==> config.mk <==
export PLATFORM = asap7
export DESIGN_NAME = approx_error_monitor_flat
export DESIGN_NICKNAME = d
export VERILOG_FILES = /design/src/rtl/approx_error_monitor_if.sv /design/src/rtl/approx_error_monitor.sv /design/src/flat_wrapper.sv
export SDC_FILE = /design/constraint.sdc
export NUM_CORES = 1
export LEC_CHECK = 0
export BUFFER_PORTS_ARGS = -buffer_cell BUFx2_ASAP7_75t_R
export CAP_MARGIN = 20
export CORE_MARGIN = 1
export CORE_UTILIZATION = 35
export CORNER = TC
export DETAILED_ROUTE_END_ITERATION = 12
export GPL_TIMING_DRIVEN = 1
export PLACE_DENSITY = 0.57
export SYNTH_ARGS = -nofsm -noshare
export SYNTH_HDL_FRONTEND = slang
export SYNTH_SLANG_ARGS = --single-unit
==> constraint.sdc <==
# times in ps, capacitances in fF
create_clock -name clk -period 1000 [get_ports clk]
set_clock_uncertainty 20 [all_clocks]
set_input_delay 200 -clock clk [delete_from_list [all_inputs] [get_ports clk]]
set_output_delay 200 -clock clk [all_outputs]
set_load 2 [all_outputs]
==> src/rtl/approx_error_monitor_if.sv <==
// Sample / control / result bundle for approx_error_monitor.
//   master : drives start, num_samples and one approx/exact sum pair per sample;
//            observes in_ready, busy, done and the accumulated results.
//   slave  : the monitor itself.
interface approx_error_monitor_if #(
    parameter int N     = 16,
    parameter int CNT_W = 32,
    parameter int ACC_W = 48
);
    logic             start;
    logic [CNT_W-1:0] num_samples;
    logic             in_valid;
    logic             in_ready;
    logic [N-1:0]     approx_s;
    logic             approx_co;
    logic [N-1:0]     exact_s;
    logic             exact_co;
    logic             busy;
    logic             done;
    logic [CNT_W-1:0] sample_count;
    logic [CNT_W-1:0] error_count;
    logic [CNT_W-1:0] zero_count;
    logic [ACC_W-1:0] sum_ed;
    logic [N:0]       max_ed;

    modport master (
        output start, num_samples, in_valid, approx_s, approx_co, exact_s, exact_co,
        input  in_ready, busy, done, sample_count, error_count, zero_count, sum_ed, max_ed
    );

    modport slave (
        input  start, num_samples, in_valid, approx_s, approx_co, exact_s, exact_co,
        output in_ready, busy, done, sample_count, error_count, zero_count, sum_ed, max_ed
    );
endinterface

==> src/rtl/approx_error_monitor.sv <==
// Error-metric accumulator for an approximate adder checked against its exact
// reference. Each accepted sample yields an error distance
// ED = |{approx_co,approx_s} - {exact_co,exact_s}|; the block accumulates the
// sample count, mismatch count, zero-exact count, saturating ED sum and peak ED.
// Ports:
//   clk  - rising-edge clock
//   rst  - asynchronous, active-high reset
//   bus  - approx_error_monitor_if.slave (start/num_samples, sample handshake,
//          busy/done status and result counters)
//
// state | meaning
// ------+------------------------------------------------------------
// IDLE  | after reset, waiting for start
// RUN   | accepting samples until num_samples have been taken
// DRAIN | no more accepts; waiting for stage 1 to retire into the totals
// DONE  | results final and held; start begins a new run
module approx_error_monitor #(
    parameter int N     = 16,
    parameter int CNT_W = 32,
    parameter int ACC_W = 48
) (
    input logic                   clk,
    input logic                   rst,
    approx_error_monitor_if.slave bus
);
    localparam int ED_W  = N + 1;
    // One bit wider than either operand so the saturation test sees the carry.
    localparam int SUM_W = ((ACC_W > ED_W) ? ACC_W : ED_W) + 1;
    localparam logic [SUM_W-1:0] SUM_MAX = {{(SUM_W-ACC_W){1'b0}}, {ACC_W{1'b1}}};

    typedef enum logic [1:0] {S_IDLE, S_RUN, S_DRAIN, S_DONE} state_t;

    state_t           state_q, state_d;
    logic [CNT_W-1:0] num_q, num_d;
    logic [CNT_W-1:0] accepted_q, accepted_d;
    logic             s1_valid_q, s1_valid_d;
    logic             s1_err_q, s1_err_d;
    logic             s1_zero_q, s1_zero_d;
    logic [ED_W-1:0]  s1_ed_q, s1_ed_d;
    logic [CNT_W-1:0] sample_count_q, sample_count_d;
    logic [CNT_W-1:0] error_count_q, error_count_d;
    logic [CNT_W-1:0] zero_count_q, zero_count_d;
    logic [ACC_W-1:0] sum_ed_q, sum_ed_d;
    logic [ED_W-1:0]  max_ed_q, max_ed_d;

    logic [ED_W-1:0]  approx_v, exact_v, ed;
    logic [SUM_W-1:0] sum_wide;
    logic             in_ready, accept, start_ok;

    assign approx_v = {bus.approx_co, bus.approx_s};
    assign exact_v  = {bus.exact_co, bus.exact_s};
    assign ed       = (approx_v >= exact_v) ? (approx_v - exact_v) : (exact_v - approx_v);
    assign sum_wide = SUM_W'(sum_ed_q) + SUM_W'(s1_ed_q);

    assign in_ready = (state_q == S_RUN) && (accepted_q < num_q);
    assign accept   = in_ready && bus.in_valid;
    assign start_ok = bus.start && ((state_q == S_IDLE) || (state_q == S_DONE));

    always_comb begin
        state_d        = state_q;
        num_d          = num_q;
        accepted_d     = accepted_q;
        s1_valid_d     = accept;
        s1_err_d       = s1_err_q;
        s1_zero_d      = s1_zero_q;
        s1_ed_d        = s1_ed_q;
        sample_count_d = sample_count_q;
        error_count_d  = error_count_q;
        zero_count_d   = zero_count_q;
        sum_ed_d       = sum_ed_q;
        max_ed_d       = max_ed_q;

        if (accept) begin
            s1_ed_d   = ed;
            s1_err_d  = (ed != '0);
            s1_zero_d = (exact_v == '0);
        end

        if (s1_valid_q) begin
            sample_count_d = sample_count_q + CNT_W'(1);
            error_count_d  = error_count_q + CNT_W'(s1_err_q);
            zero_count_d   = zero_count_q + CNT_W'(s1_zero_q);
            sum_ed_d       = (sum_wide > SUM_MAX) ? {ACC_W{1'b1}} : sum_wide[ACC_W-1:0];
            if (s1_ed_q > max_ed_q) begin
                max_ed_d = s1_ed_q;
            end
        end

        case (state_q)
            S_IDLE, S_DONE: begin
                if (start_ok) begin
                    state_d        = S_RUN;
                    num_d          = bus.num_samples;
                    accepted_d     = '0;
                    s1_valid_d     = 1'b0;
                    sample_count_d = '0;
                    error_count_d  = '0;
                    zero_count_d   = '0;
                    sum_ed_d       = '0;
                    max_ed_d       = '0;
                end
            end
            S_RUN: begin
                if (accept) begin
                    accepted_d = accepted_q + CNT_W'(1);
                    if (accepted_d == num_q) begin
                        state_d = S_DRAIN;
                    end
                end else if (num_q == '0) begin
                    state_d = S_DRAIN;
                end
            end
            S_DRAIN: begin
                // Stage 1 retires on the edge after the last accept; DONE follows once it reads empty.
                if (!s1_valid_q) begin
                    state_d = S_DONE;
                end
            end
            default: state_d = S_IDLE;
        endcase
    end

    always_ff @(posedge clk or posedge rst) begin
        if (rst) begin
            state_q        <= S_IDLE;
            num_q          <= '0;
            accepted_q     <= '0;
            s1_valid_q     <= 1'b0;
            s1_err_q       <= 1'b0;
            s1_zero_q      <= 1'b0;
            s1_ed_q        <= '0;
            sample_count_q <= '0;
            error_count_q  <= '0;
            zero_count_q   <= '0;
            sum_ed_q       <= '0;
            max_ed_q       <= '0;
        end else begin
            state_q        <= state_d;
            num_q          <= num_d;
            accepted_q     <= accepted_d;
            s1_valid_q     <= s1_valid_d;
            s1_err_q       <= s1_err_d;
            s1_zero_q      <= s1_zero_d;
            s1_ed_q        <= s1_ed_d;
            sample_count_q <= sample_count_d;
            error_count_q  <= error_count_d;
            zero_count_q   <= zero_count_d;
            sum_ed_q       <= sum_ed_d;
            max_ed_q       <= max_ed_d;
        end
    end

    assign bus.in_ready     = in_ready;
    assign bus.busy         = (state_q == S_RUN) || (state_q == S_DRAIN);
    assign bus.done         = (state_q == S_DONE);
    assign bus.sample_count = sample_count_q;
    assign bus.error_count  = error_count_q;
    assign bus.zero_count   = zero_count_q;
    assign bus.sum_ed       = sum_ed_q;
    assign bus.max_ed       = max_ed_q;
endmodule

==> src/flat_wrapper.sv <==
// flat-port wrapper written by rule: the top's interface ports become plain ports
module approx_error_monitor_flat 
#(
    parameter int N     = 16,
    parameter int CNT_W = 32,
    parameter int ACC_W = 48
)
  (clk, rst, bus_start, bus_num_samples, bus_in_valid, bus_approx_s, bus_approx_co, bus_exact_s, bus_exact_co, bus_in_ready, bus_busy, bus_done, bus_sample_count, bus_error_count, bus_zero_count, bus_sum_ed, bus_max_ed);
  approx_error_monitor_if #(.N(N), .CNT_W(CNT_W), .ACC_W(ACC_W)) bus_i ();
  input logic clk;
  input logic rst;
  input wire logic [$bits(bus_i.start)-1:0] bus_start;
  input wire logic [$bits(bus_i.num_samples)-1:0] bus_num_samples;
  input wire logic [$bits(bus_i.in_valid)-1:0] bus_in_valid;
  input wire logic [$bits(bus_i.approx_s)-1:0] bus_approx_s;
  input wire logic [$bits(bus_i.approx_co)-1:0] bus_approx_co;
  input wire logic [$bits(bus_i.exact_s)-1:0] bus_exact_s;
  input wire logic [$bits(bus_i.exact_co)-1:0] bus_exact_co;
  output wire logic [$bits(bus_i.in_ready)-1:0] bus_in_ready;
  output wire logic [$bits(bus_i.busy)-1:0] bus_busy;
  output wire logic [$bits(bus_i.done)-1:0] bus_done;
  output wire logic [$bits(bus_i.sample_count)-1:0] bus_sample_count;
  output wire logic [$bits(bus_i.error_count)-1:0] bus_error_count;
  output wire logic [$bits(bus_i.zero_count)-1:0] bus_zero_count;
  output wire logic [$bits(bus_i.sum_ed)-1:0] bus_sum_ed;
  output wire logic [$bits(bus_i.max_ed)-1:0] bus_max_ed;
  assign bus_i.start = bus_start;
  assign bus_i.num_samples = bus_num_samples;
  assign bus_i.in_valid = bus_in_valid;
  assign bus_i.approx_s = bus_approx_s;
  assign bus_i.approx_co = bus_approx_co;
  assign bus_i.exact_s = bus_exact_s;
  assign bus_i.exact_co = bus_exact_co;
  assign bus_in_ready = bus_i.in_ready;
  assign bus_busy = bus_i.busy;
  assign bus_done = bus_i.done;
  assign bus_sample_count = bus_i.sample_count;
  assign bus_error_count = bus_i.error_count;
  assign bus_zero_count = bus_i.zero_count;
  assign bus_sum_ed = bus_i.sum_ed;
  assign bus_max_ed = bus_i.max_ed;
  approx_error_monitor #(.N(N), .CNT_W(CNT_W), .ACC_W(ACC_W)) u_core (.clk(clk), .rst(rst), .bus(bus_i));
endmodule
==> flow_metrics.py, run 1 <==
metrics = {
    "die": {
        "start_util": 0.353,
        "io_pins": 234,
        "die_y_um": 28.6,
        "core-area_um2": 702,
        "rows": 98,
        "dieWidth_um": 28.6,
        "die_area_um2": 818,
    },
    "yosys": {
        "synth_compound_gate_area_share": 0.190,
        "synthXorXnorAreaFrac": 0.104,
        "synthFlopType": "DFFASRHQNx1",
        "synth-adder-area-share": 0.0252,
        "synthTopCellsByCount": "263 x INVx1, 247 x DFFASRHQNx1, 119 x XNOR2x2",
        "ys_top_cells_by_area": "DFFASRHQNx1 38%, XNOR2x2 7.7%, INVx1 4.6%, AO21x1 4.2%, NAND2x1 3.8%",
        "yosys.area.top_type": "DFFASRHQNx1",
        "synth_warnings": 1,
        "syn_avg_cell_area_um2": 0.134,
        "synth-seq-area-share": 0.378,
        "synth-simple-area-share": 0.232,
        "ys_async_sr_fraction": 1.00,
        "synth.ff_latch_count": 247,
        "yosysUniqueCellTypes": 39,
        "synth_area_um2": 248,
        "synth.most_common_cell": "INVx1",
        "synth_top_area_frac": 0.378,
        "synth_comb_area_leader": "simple AND/OR/NAND/NOR gates",
        "netlist_instances": 1846,
    },
    "sta": {
        "rsz0062_at_grt": "no",
        "relSlewSlack": 0.114,
        "fin_ws_ps": 292,
        "finalCritPeriodShare": 0.708,
        "worst_pin_slew_ps": 284,
        "hold_violations": 0,
        "period_needed_ps": 708,
        "drv_slew": 0,
        "final-setup-viol-count": 0,
        "fmax_mhz": 1410,
        "finalSetupTns_ps": 0,
    },
    "worst_setup_path": {
        "arrival_ps": 488,
        "cp-end-kind": "output port",
        "slowest_delay_ps": 82,
        "crit_top_cell": "OA211x2",
        "cp_cell_sequence": "XOR2x2 > AO211x2 > OR4x1 > OA211x2 > OA211x2 > AO31x2 > OA211x2 > BUFx2",
        "cp_slowest_cell": "DFFASRHQNx1",
        "start_kind": "flip-flop",
        "required_ps": 780,
        "critPathKind": "reg -> out",
        "critPathMaxFanout": 14,
    },
    "route": {
        "drt_iter0_markers": 423,
        "via_per_inst": 7.39,
        "post_drt_wl_per_cell_um": 2.41,
        "wl_mm": 6.08,
        "vias": 18651,
        "antenna_left": 0,
        "wl_m4_um": 521,
        "wl_m3_mm": 2.95,
        "m2_length_mm": 2.47,
        "drc": 0,
        "firstDrtPassIters": 4,
    },
    "cells_and_area": {
        "diodes": 0,
        "drive_above_1_share": 0.348,
        "finalNonFillerCells": 2525,
        "syn2layout_area_growth_pct": 14.7,
        "fin_nets": 2340,
    },
    "clock_network": {
        "clock_latency_ps": 90,
        "holdBufCountCts": 0,
        "cts_buffers": 17,
        "cts_setup_buffers": 0,
        "htree_levels": 1,
        "clk_pin_slew_ps": 16,
        "clock_path_buffers": 3,
        "ctsResizeCount": 0,
        "clock-sinks": 247,
        "root_buffer": "BUFx8",
        "cts_tree": "built",
    },
    "placement": {
        "gp_congestion": 0.565,
        "io_buffer_count": 233,
        "place_hpwl_mm": 4.56,
        "dpl.cell_count": 2496,
        "dp_slack_ps": 348,
    },
    "global_route": {
        "grt_pass1_vias": 16855,
        "grt_pass1_wl_mm": 9.35,
        "grt_start_max_net_pins": 111,
        "grtUsageTotal": 0.0867,
        "grt-ovfl-total": 0,
    },
    "run": {
        "drv_cap": 0,
    },
    "power_and_ir_drop": {
        "peakVddDrop_uv": 1670,
        "p_leak_uw": 0.212,
        "power_density_mw_per_mm2": 4480,
    },
    "run_status": {
        "status": "complete, no violations",
    },
    "min_path": {
        "hp-class": "reg -> reg",
    },
}
==> registers in the layout, summed over array words and instances (netlist names) <==
register                 count
u_core.bus.error_count      32
u_core.bus.max_ed           17
u_core.s1_err_q              1
u_core.s1_valid_q            1
u_core.state_q               2
u_core.num_q                32
u_core.s1_ed_q              17
u_core.bus.zero_count       32
u_core.accepted_q           32
u_core.bus.sum_ed           48
u_core.s1_zero_q             1
u_core.bus.sample_count     32
==> critical path: cells and delay by family (launching register included) <==
family | cells | cell delay, ps
flops | 1 | 82
compound gates | 5 | 212
buf+inv | 1 | 29
xor+xnor | 1 | 41
simple gates | 1 | 33
==> layout make-up <==
cell class              instances  area [um^2]
fillers                      3520          418
inverters                     263         11.5
flip-flops and latches        247         93.6
tie cells                     247         10.8
clock inverters                 3        0.292
clock buffers                  26         6.40
well taps                     246         7.17
repair buffers                240         17.8
multi-input cells            1253          136
==> stage by stage <==
step | hold WS (ps) | utilization | area (um^2) | total power (uW)
finish | 49.5 | 0.405 | 284 | 1270
CTS | 49.4 | 0.405 | 284 | 1280
floorplan | 42.7 | - | 258 | 944
global placement | 49.7 | 0.395 | 277 | 1030
global route | 52.3 | 0.405 | 284 | 1320
detailed placement | 50.6 | 0.395 | 277 | 1030
==> power by group <==
part | switching (uW) | internal, uW
combinational | 328 | 327
sequential | 91.7 | 282
clock | 111 | 134
==> kinds of logic (layout without fill, tap and decap cells) <==
logic type                 count (synthesis)  after routing
adders and majority gates                 47             47
other                                      1            247
AOI/OAI and AO/OA                        423            423
and+or+nand+nor                          623            623
DFF                                      247            247
buffers and inverters                    345            532
xor gates and xnor gates                 160            160
==> worst paths after layout <==
| kind | slack, ps | cells past startpoint | endpoint | start |
|---|---|---|---|---|
| hold reg to reg | 50 | 1 | u_core.s1_zero_q | u_core.s1_zero_q |
| setup reg to reg | 371 | 10 | u_core.bus.zero_count[31] | u_core.s1_valid_q |
| max in group asynchronous | 683 | 3 | u_core.bus.max_ed[4] | rst |
| hold / removal | 50 | 1 | u_core.s1_zero_q | u_core.s1_zero_q |
| setup / recovery | 292 | 8 | bus_in_ready | u_core.num_q[14] |
| min in group asynchronous | 96 | 2 | u_core.bus.error_count[30] | rst |
==> routing by layer <==
| layer | GRT usage | vias to the layer above | part of all wire |
|---|---|---|---|
| M7 | 0 | - | 0 |
| M1 | - | 6908 | - |
| M4 | 0.0199 | 140 | 0.086 |
| M2 | 0.214 | 10612 | 0.41 |
| M3 | 0.176 | 991 | 0.49 |
| M5 | 0.0124 | 0 | 0.022 |
| M6 | 0 | 0 | 0 |
==> layout by cell type, fill, tap and decap left out, types with 13 or more instances in the layout <==
cell type / netlist / final
BUFx16f: 0 / 14
BUFx2: 78 / 236
DFFASRHQNx1: 247 / 247
AO21x1: 118 / 118
OR2x2: 70 / 70
OA21x2: 90 / 90
AOI21x1: 27 / 27
AO221x1: 17 / 17
NAND2x1: 108 / 108
XNOR2x2: 119 / 119
OA211x2: 67 / 67
NOR2x1: 36 / 36
AND2x2: 85 / 85
INVx1: 263 / 262
OR5x1: 28 / 28
XOR2x2: 39 / 39
TIEHIx1: 1 / 247
OAI21x1: 54 / 54
AND3x1: 107 / 107
OR4x1: 60 / 60
AND4x1: 14 / 14
AND5x1: 13 / 13
OR3x1: 94 / 94
MAJx2: 46 / 46
Power figures use the tool's default switching activity.
==> run 2, diff against run 1 <==
--- a/config.mk
+++ b/config.mk
@@ -12,7 +12,7 @@
 export CORNER = TC
 export DETAILED_ROUTE_END_ITERATION = 12
 export GPL_TIMING_DRIVEN = 1
-export PLACE_DENSITY = 0.57
+export PLACE_DENSITY = 0.59
 export SYNTH_ARGS = -nofsm -noshare
 export SYNTH_HDL_FRONTEND = slang
 export SYNTH_SLANG_ARGS = --single-unit
==> constraint.sdc (replaced) <==
# times in ps, capacitances in fF
create_clock -name clk -period 580 [get_ports clk]
set_clock_uncertainty 20 [all_clocks]
set_input_delay 116 -clock clk [delete_from_list [all_inputs] [get_ports clk]]
set_output_delay 116 -clock clk [all_outputs]
set_load 2 [all_outputs]
==> flow_metrics.py, run 2 (same netlist as run 1, synthesis figures left out) <==
metrics = {
    "placement": {
        "place_hpwl_mm": 4.75,
        "gp_congestion": 0.577,
        "place_area_um2": 281,
        "io_buffer_count": 233,
        "dpl.cell_count": 2532,
    },
    "sta": {
        "finalCritPeriodShare": 0.982,
        "worst_pin_slew_ps": 265,
        "hold_violations": 0,
        "finalSetupTns_ps": 0,
        "rsz0062_at_grt": "no",
        "fmax_mhz": 1760,
        "relSlewSlack": 0.173,
        "drv_slew": 0,
        "period_needed_ps": 570,
        "whs_ps": 30.6,
        "final-setup-viol-count": 0,
    },
    "power_and_ir_drop": {
        "pwr-share-clk": 0.178,
        "finalPower_uw": 2210,
        "p_int_uw": 1280,
        "p_sw_frac": 0.419,
        "peakVddDrop_uv": 2880,
        "p_sw_uw": 924,
        "combPwrFrac": 0.544,
        "p_seq_frac": 0.278,
        "p_leak_uw": 0.220,
        "power_density_mw_per_mm2": 7650,
    },
    "route": {
        "post_drt_wl_per_cell_um": 2.42,
        "vias": 19073,
        "drt_iter0_markers": 428,
        "wl_mm": 6.23,
        "drc": 0,
        "antenna_left": 0,
        "wl_m3_mm": 3.03,
        "wl_m4_um": 561,
        "m2_length_mm": 2.47,
        "via_per_inst": 7.40,
        "firstDrtPassIters": 4,
    },
    "worst_setup_path": {
        "timing.rr.start": "u_core.s1_valid_q",
        "arrival_ps": 613,
        "reg2reg_slack_ps": 10,
        "cp_cell_sequence": "BUFx3 > OR5x1 > OR4x1 > OR4x1 > OR3x1 > OR3x1 > OR2x2 > OR3x1 > OR5x1 > XNOR2x2 > AND2x2",
        "cp-end-kind": "flip-flop",
        "critPathTopFamily": "simple AND/OR/NAND/NOR gates",
        "slowest_delay_ps": 67,
        "start_kind": "flip-flop",
        "crit_top_cell": "OR3x1",
        "path_buf_inv": 1,
        "rr_worst_depth": 11,
        "timing.rr.end": "u_core.bus.sample_count[30]",
        "cp_slowest_cell": "DFFASRHQNx1",
        "critPathKind": "reg -> reg",
        "critPathMaxFanout": 5,
        "required_ps": 624,
    },
    "global_route": {
        "grtUsageTotal": 0.0888,
        "grt_start_max_net_pins": 101,
        "grt_pass1_vias": 17182,
        "grt-ovfl-total": 0,
        "grt_pass1_wl_mm": 9.54,
    },
    "cells_and_area": {
        "fin_nets": 2394,
        "final_common_cell": "INVx1",
        "finalNonFillerCells": 2577,
        "syn2layout_area_growth_pct": 16.5,
        "fill_cells": 3585,
        "drive_above_1_share": 0.364,
        "mostFrequentLayoutCells": "261 x INVx1, 247 x DFFASRHQNx1, 247 x TIEHIx1",
        "final_cell_area_um2": 288,
        "largest_register_ffs": 48,
        "diodes": 0,
    },
    "clock_network": {
        "clk_pin_slew_ps": 18,
        "holdBufCountCts": 0,
        "cts_tree": "built",
        "cts_buffers": 17,
        "clock-sinks": 247,
        "htree_levels": 1,
        "root_buffer": "BUFx8",
        "clock_path_buffers": 3,
        "clock_latency_ps": 88,
    },
    "die": {
        "rows": 98,
        "dieWidth_um": 28.6,
        "die_area_um2": 818,
        "io_pins": 234,
        "die_y_um": 28.6,
        "start_util": 0.353,
        "core-area_um2": 702,
    },
    "run_status": {
        "status": "complete, no violations",
    },
    "min_path": {
        "hp-class": "in -> async",
    },
    "run": {
        "drv_cap": 0,
    },
}
-- run 2: how the worst max path moves through the flow --
stage                                        start  slack (ps)  cells past startpoint                          end
after global routing             u_core.s1_valid_q         0.3                     11  u_core.bus.sample_count[30]
after global placement           u_core.s1_valid_q          22                     11   u_core.bus.error_count[31]
final                            u_core.s1_valid_q          10                     11  u_core.bus.sample_count[30]
after CTS                        u_core.s1_valid_q           9                     11   u_core.bus.error_count[31]
after floorplan           u_core.bus.zero_count[0]          31                     10    u_core.bus.zero_count[31]
after detailed placement         u_core.s1_valid_q          17                     11   u_core.bus.error_count[31]
-- run 2: final cells by class --
cell class / instances / area, um^2 / share of cell area
clock buffer: 20 / 5.37 / 0.0186
sequential: 247 / 93.6 / 0.325
clock inverter: 7 / 0.612 / 0.00212
inverter: 263 / 11.6 / 0.0402
timing repair buffer: 294 / 22.8 / 0.0792
tie: 247 / 10.8 / 0.0375
multi-input combinational: 1253 / 136 / 0.473
tap: 246 / 7.17 / 0.0249
-- run 2: through the flow --
step | util | setup WS (ps)
2_1_floorplan | - | 30.6
3_3_place_gp | 0.400 | 21.6
3_5_place_dp | 0.400 | 16.8
4_1_cts | 0.411 | 8.97
5_1_grt | 0.411 | 0.337
6_report | 0.411 | 10.2
-- run 2: power by group through the flow --
stage | Sequential [uW] | Combinational, uW | Clock, uW
detailed placement | 631 | 1180 | 0
CTS | 614 | 1200 | 401
global placement | 630 | 1170 | 0
global route | 622 | 1260 | 417
floorplan | 592 | 1030 | 0
finish | 614 | 1200 | 393
-- run 2: layer usage --
metal,vias to the layer above,share of wire,GRT usage
M5,0,0.028,0.0154
M1,7014,-,-
M4,150,0.090,0.0235
M3,1106,0.49,0.181
M6,0,0,0
M7,-,0,0
M2,10803,0.40,0.214
-- run 2: repair_timing --
action                                 in CTS  in global routing
pin swaps                                   1                  3
setup buffers                              15                  3
endpoints found under the hold margin       0                  0
setup endpoints to repair                   1                  2
resized for setup                           1                  1
==> run 3, diff against run 2 <==
--- a/config.mk
+++ b/config.mk
@@ -7,6 +7,7 @@
 export LEC_CHECK = 0
 export BUFFER_PORTS_ARGS = -buffer_cell BUFx2_ASAP7_75t_R
 export CAP_MARGIN = 20
+export CORE_ASPECT_RATIO = 0.5
 export CORE_MARGIN = 1
 export CORE_UTILIZATION = 35
 export CORNER = TC
==> flow_metrics.py, run 3 (same netlist as run 1, synthesis figures left out) <==
metrics = {
    "run_status": {
        "status": "complete, no violations",
    },
    "min_path": {
        "hp-class": "in -> async",
    },
    "worst_setup_path": {
        "path_buf_inv": 1,
        "critPathKind": "reg -> out",
        "rr_worst_depth": 10,
        "cp_cell_sequence": "XOR2x2 > OR4x1 > OR3x1 > OR3x1 > AO21x1 > AO31x2 > OA211x2 > BUFx2",
        "crit_top_cell": "OR3x1",
        "reg2reg_slack_ps": 16,
        "slowest_delay_ps": 75,
        "critPathTopFamily": "simple AND/OR/NAND/NOR gates",
        "cp-end-kind": "output port",
        "arrival_ps": 429,
        "timing.rr.start": "u_core.s1_valid_q",
        "critPathMaxFanout": 4,
        "timing.rr.end": "u_core.bus.sample_count[30]",
        "cp.depth": 8,
        "start_kind": "flip-flop",
        "cp_slowest_cell": "DFFASRHQNx1",
        "required_ps": 444,
    },
    "placement": {
        "io_buffer_count": 233,
        "place_hpwl_mm": 4.52,
        "gp_congestion": 0.578,
        "dp_slack_ps": 24.3,
    },
    "clock_network": {
        "clk_pin_slew_ps": 19,
        "cts_tree": "built",
        "root_buffer": "BUFx8",
        "cts_buffers": 15,
        "holdBufCountCts": 0,
        "htree_levels": 1,
        "clock_latency_ps": 85,
        "clock_path_buffers": 3,
        "clock-sinks": 247,
    },
    "route": {
        "vias": 18889,
        "wl_m4_um": 376,
        "drt_iter0_markers": 423,
        "m2_length_mm": 2.33,
        "via_per_inst": 7.53,
        "drc": 0,
        "antenna_left": 0,
        "post_drt_wl_per_cell_um": 2.40,
        "wl_m3_mm": 3.10,
        "firstDrtPassIters": 3,
        "wl_mm": 6.01,
    },
    "sta": {
        "fin_ws_ps": 15.3,
        "drv_slew": 0,
        "fmax_mhz": 1770,
        "relSlewSlack": 0.0816,
        "whs_ps": 30.4,
        "worst_pin_slew_ps": 294,
        "hold_violations": 0,
        "final-setup-viol-count": 0,
        "finalCritPeriodShare": 0.974,
        "period_needed_ps": 565,
    },
    "global_route": {
        "grt_use_m3": 0.182,
        "m4_usage": 0.0131,
        "grt_start_max_net_pins": 115,
        "grt_pass1_vias": 16836,
        "grt_use_m2": 0.196,
        "grt_pass1_wl_mm": 9.05,
        "grt-busiest-layer": "M2",
        "grt-ovfl-total": 0,
        "grtUsageTotal": 0.0842,
    },
    "power_and_ir_drop": {
        "p_leak_uw": 0.219,
        "peakVddDrop_uv": 3200,
        "power_density_mw_per_mm2": 7640,
        "finalPower_uw": 2180,
    },
    "cells_and_area": {
        "fin_nets": 2397,
        "diodes": 0,
        "syn2layout_area_growth_pct": 15.5,
        "largest_register_ffs": 48,
        "final_common_cell": "INVx1",
        "post-route-util": 0.409,
        "fill_cells": 3658,
        "drive_above_1_share": 0.364,
        "mostFrequentLayoutCells": "262 x INVx1, 247 x DFFASRHQNx1, 247 x TIEHIx1",
    },
    "die": {
        "die_y_um": 20.8,
        "start_util": 0.354,
        "core-area_um2": 699,
        "rows": 69,
        "io_pins": 234,
        "dieWidth_um": 39.6,
        "die_area_um2": 824,
    },
    "run": {
        "drv_cap": 0,
    },
}
-- run 3: cell count changes in the layout (fill, tap and decap cells not counted), moves of 2 or more --
cell / previous run / this run
BUFx10: 3 / 1
BUFx16f: 14 / 12
BUFx2: 235 / 238
BUFx3: 54 / 60
-- run 3: report_power, final --
| group | switching (uW) | internal (uW) | leakage [uW] |
|---|---|---|---|
| Clock | 183 | 179 | 0.00790 |
| Sequential | 135 | 485 | 0.0378 |
| Combinational | 598 | 603 | 0.173 |
-- run 3: metal layers --
layer  up-vias  part of all wire
M1        7018                 -
M2       10682              0.39
M3         946              0.52
M4         243             0.063
M5           0             0.033
M6           0                 0
M7           -                 0
-- run 3: what timing repair did --
action	CTS	global route
endpoints found under the setup margin	1	1
gates cloned	0	0
gates resized for setup	0	0
pin swaps	0	1
setup buffers	10	12
-- run 3: worst max-delay path by stage --
stage | to | start | slack [ps]
after floorplan | u_core.bus.zero_count[31] | u_core.bus.zero_count[0] | 31
after global placement | u_core.bus.sample_count[30] | u_core.s1_valid_q | 31
after detailed placement | u_core.bus.sample_count[30] | u_core.s1_valid_q | 24
after CTS | bus_in_ready | u_core.accepted_q[20] | 0.1
after global routing | bus_in_ready | u_core.num_q[22] | -0.2
final | bus_in_ready | u_core.num_q[22] | 15
-- run 3: area by class of cell --
cell class              count  area [um^2]  share of cell area
inverters                 263         11.6              0.0405
repair buffers            299         23.1              0.0808
clock buffers              21         4.94              0.0173
flip-flops and latches    247         93.6               0.327
clock inverters             4        0.554             0.00194
well taps                 173         5.04              0.0176
multi-input cells        1253          136               0.477
tie cells                 247         10.8              0.0378
-- run 3: metrics by stage --
step / instances / setup TNS (ps) / area (um^2)
finish: 2507 / 0 / 286
global route: 2507 / -0.220 / 286
detailed placement: 2460 / 0 / 279
CTS: 2495 / 0 / 285
floorplan: 2092 / 0 / 258
global placement: 2460 / 0 / 279
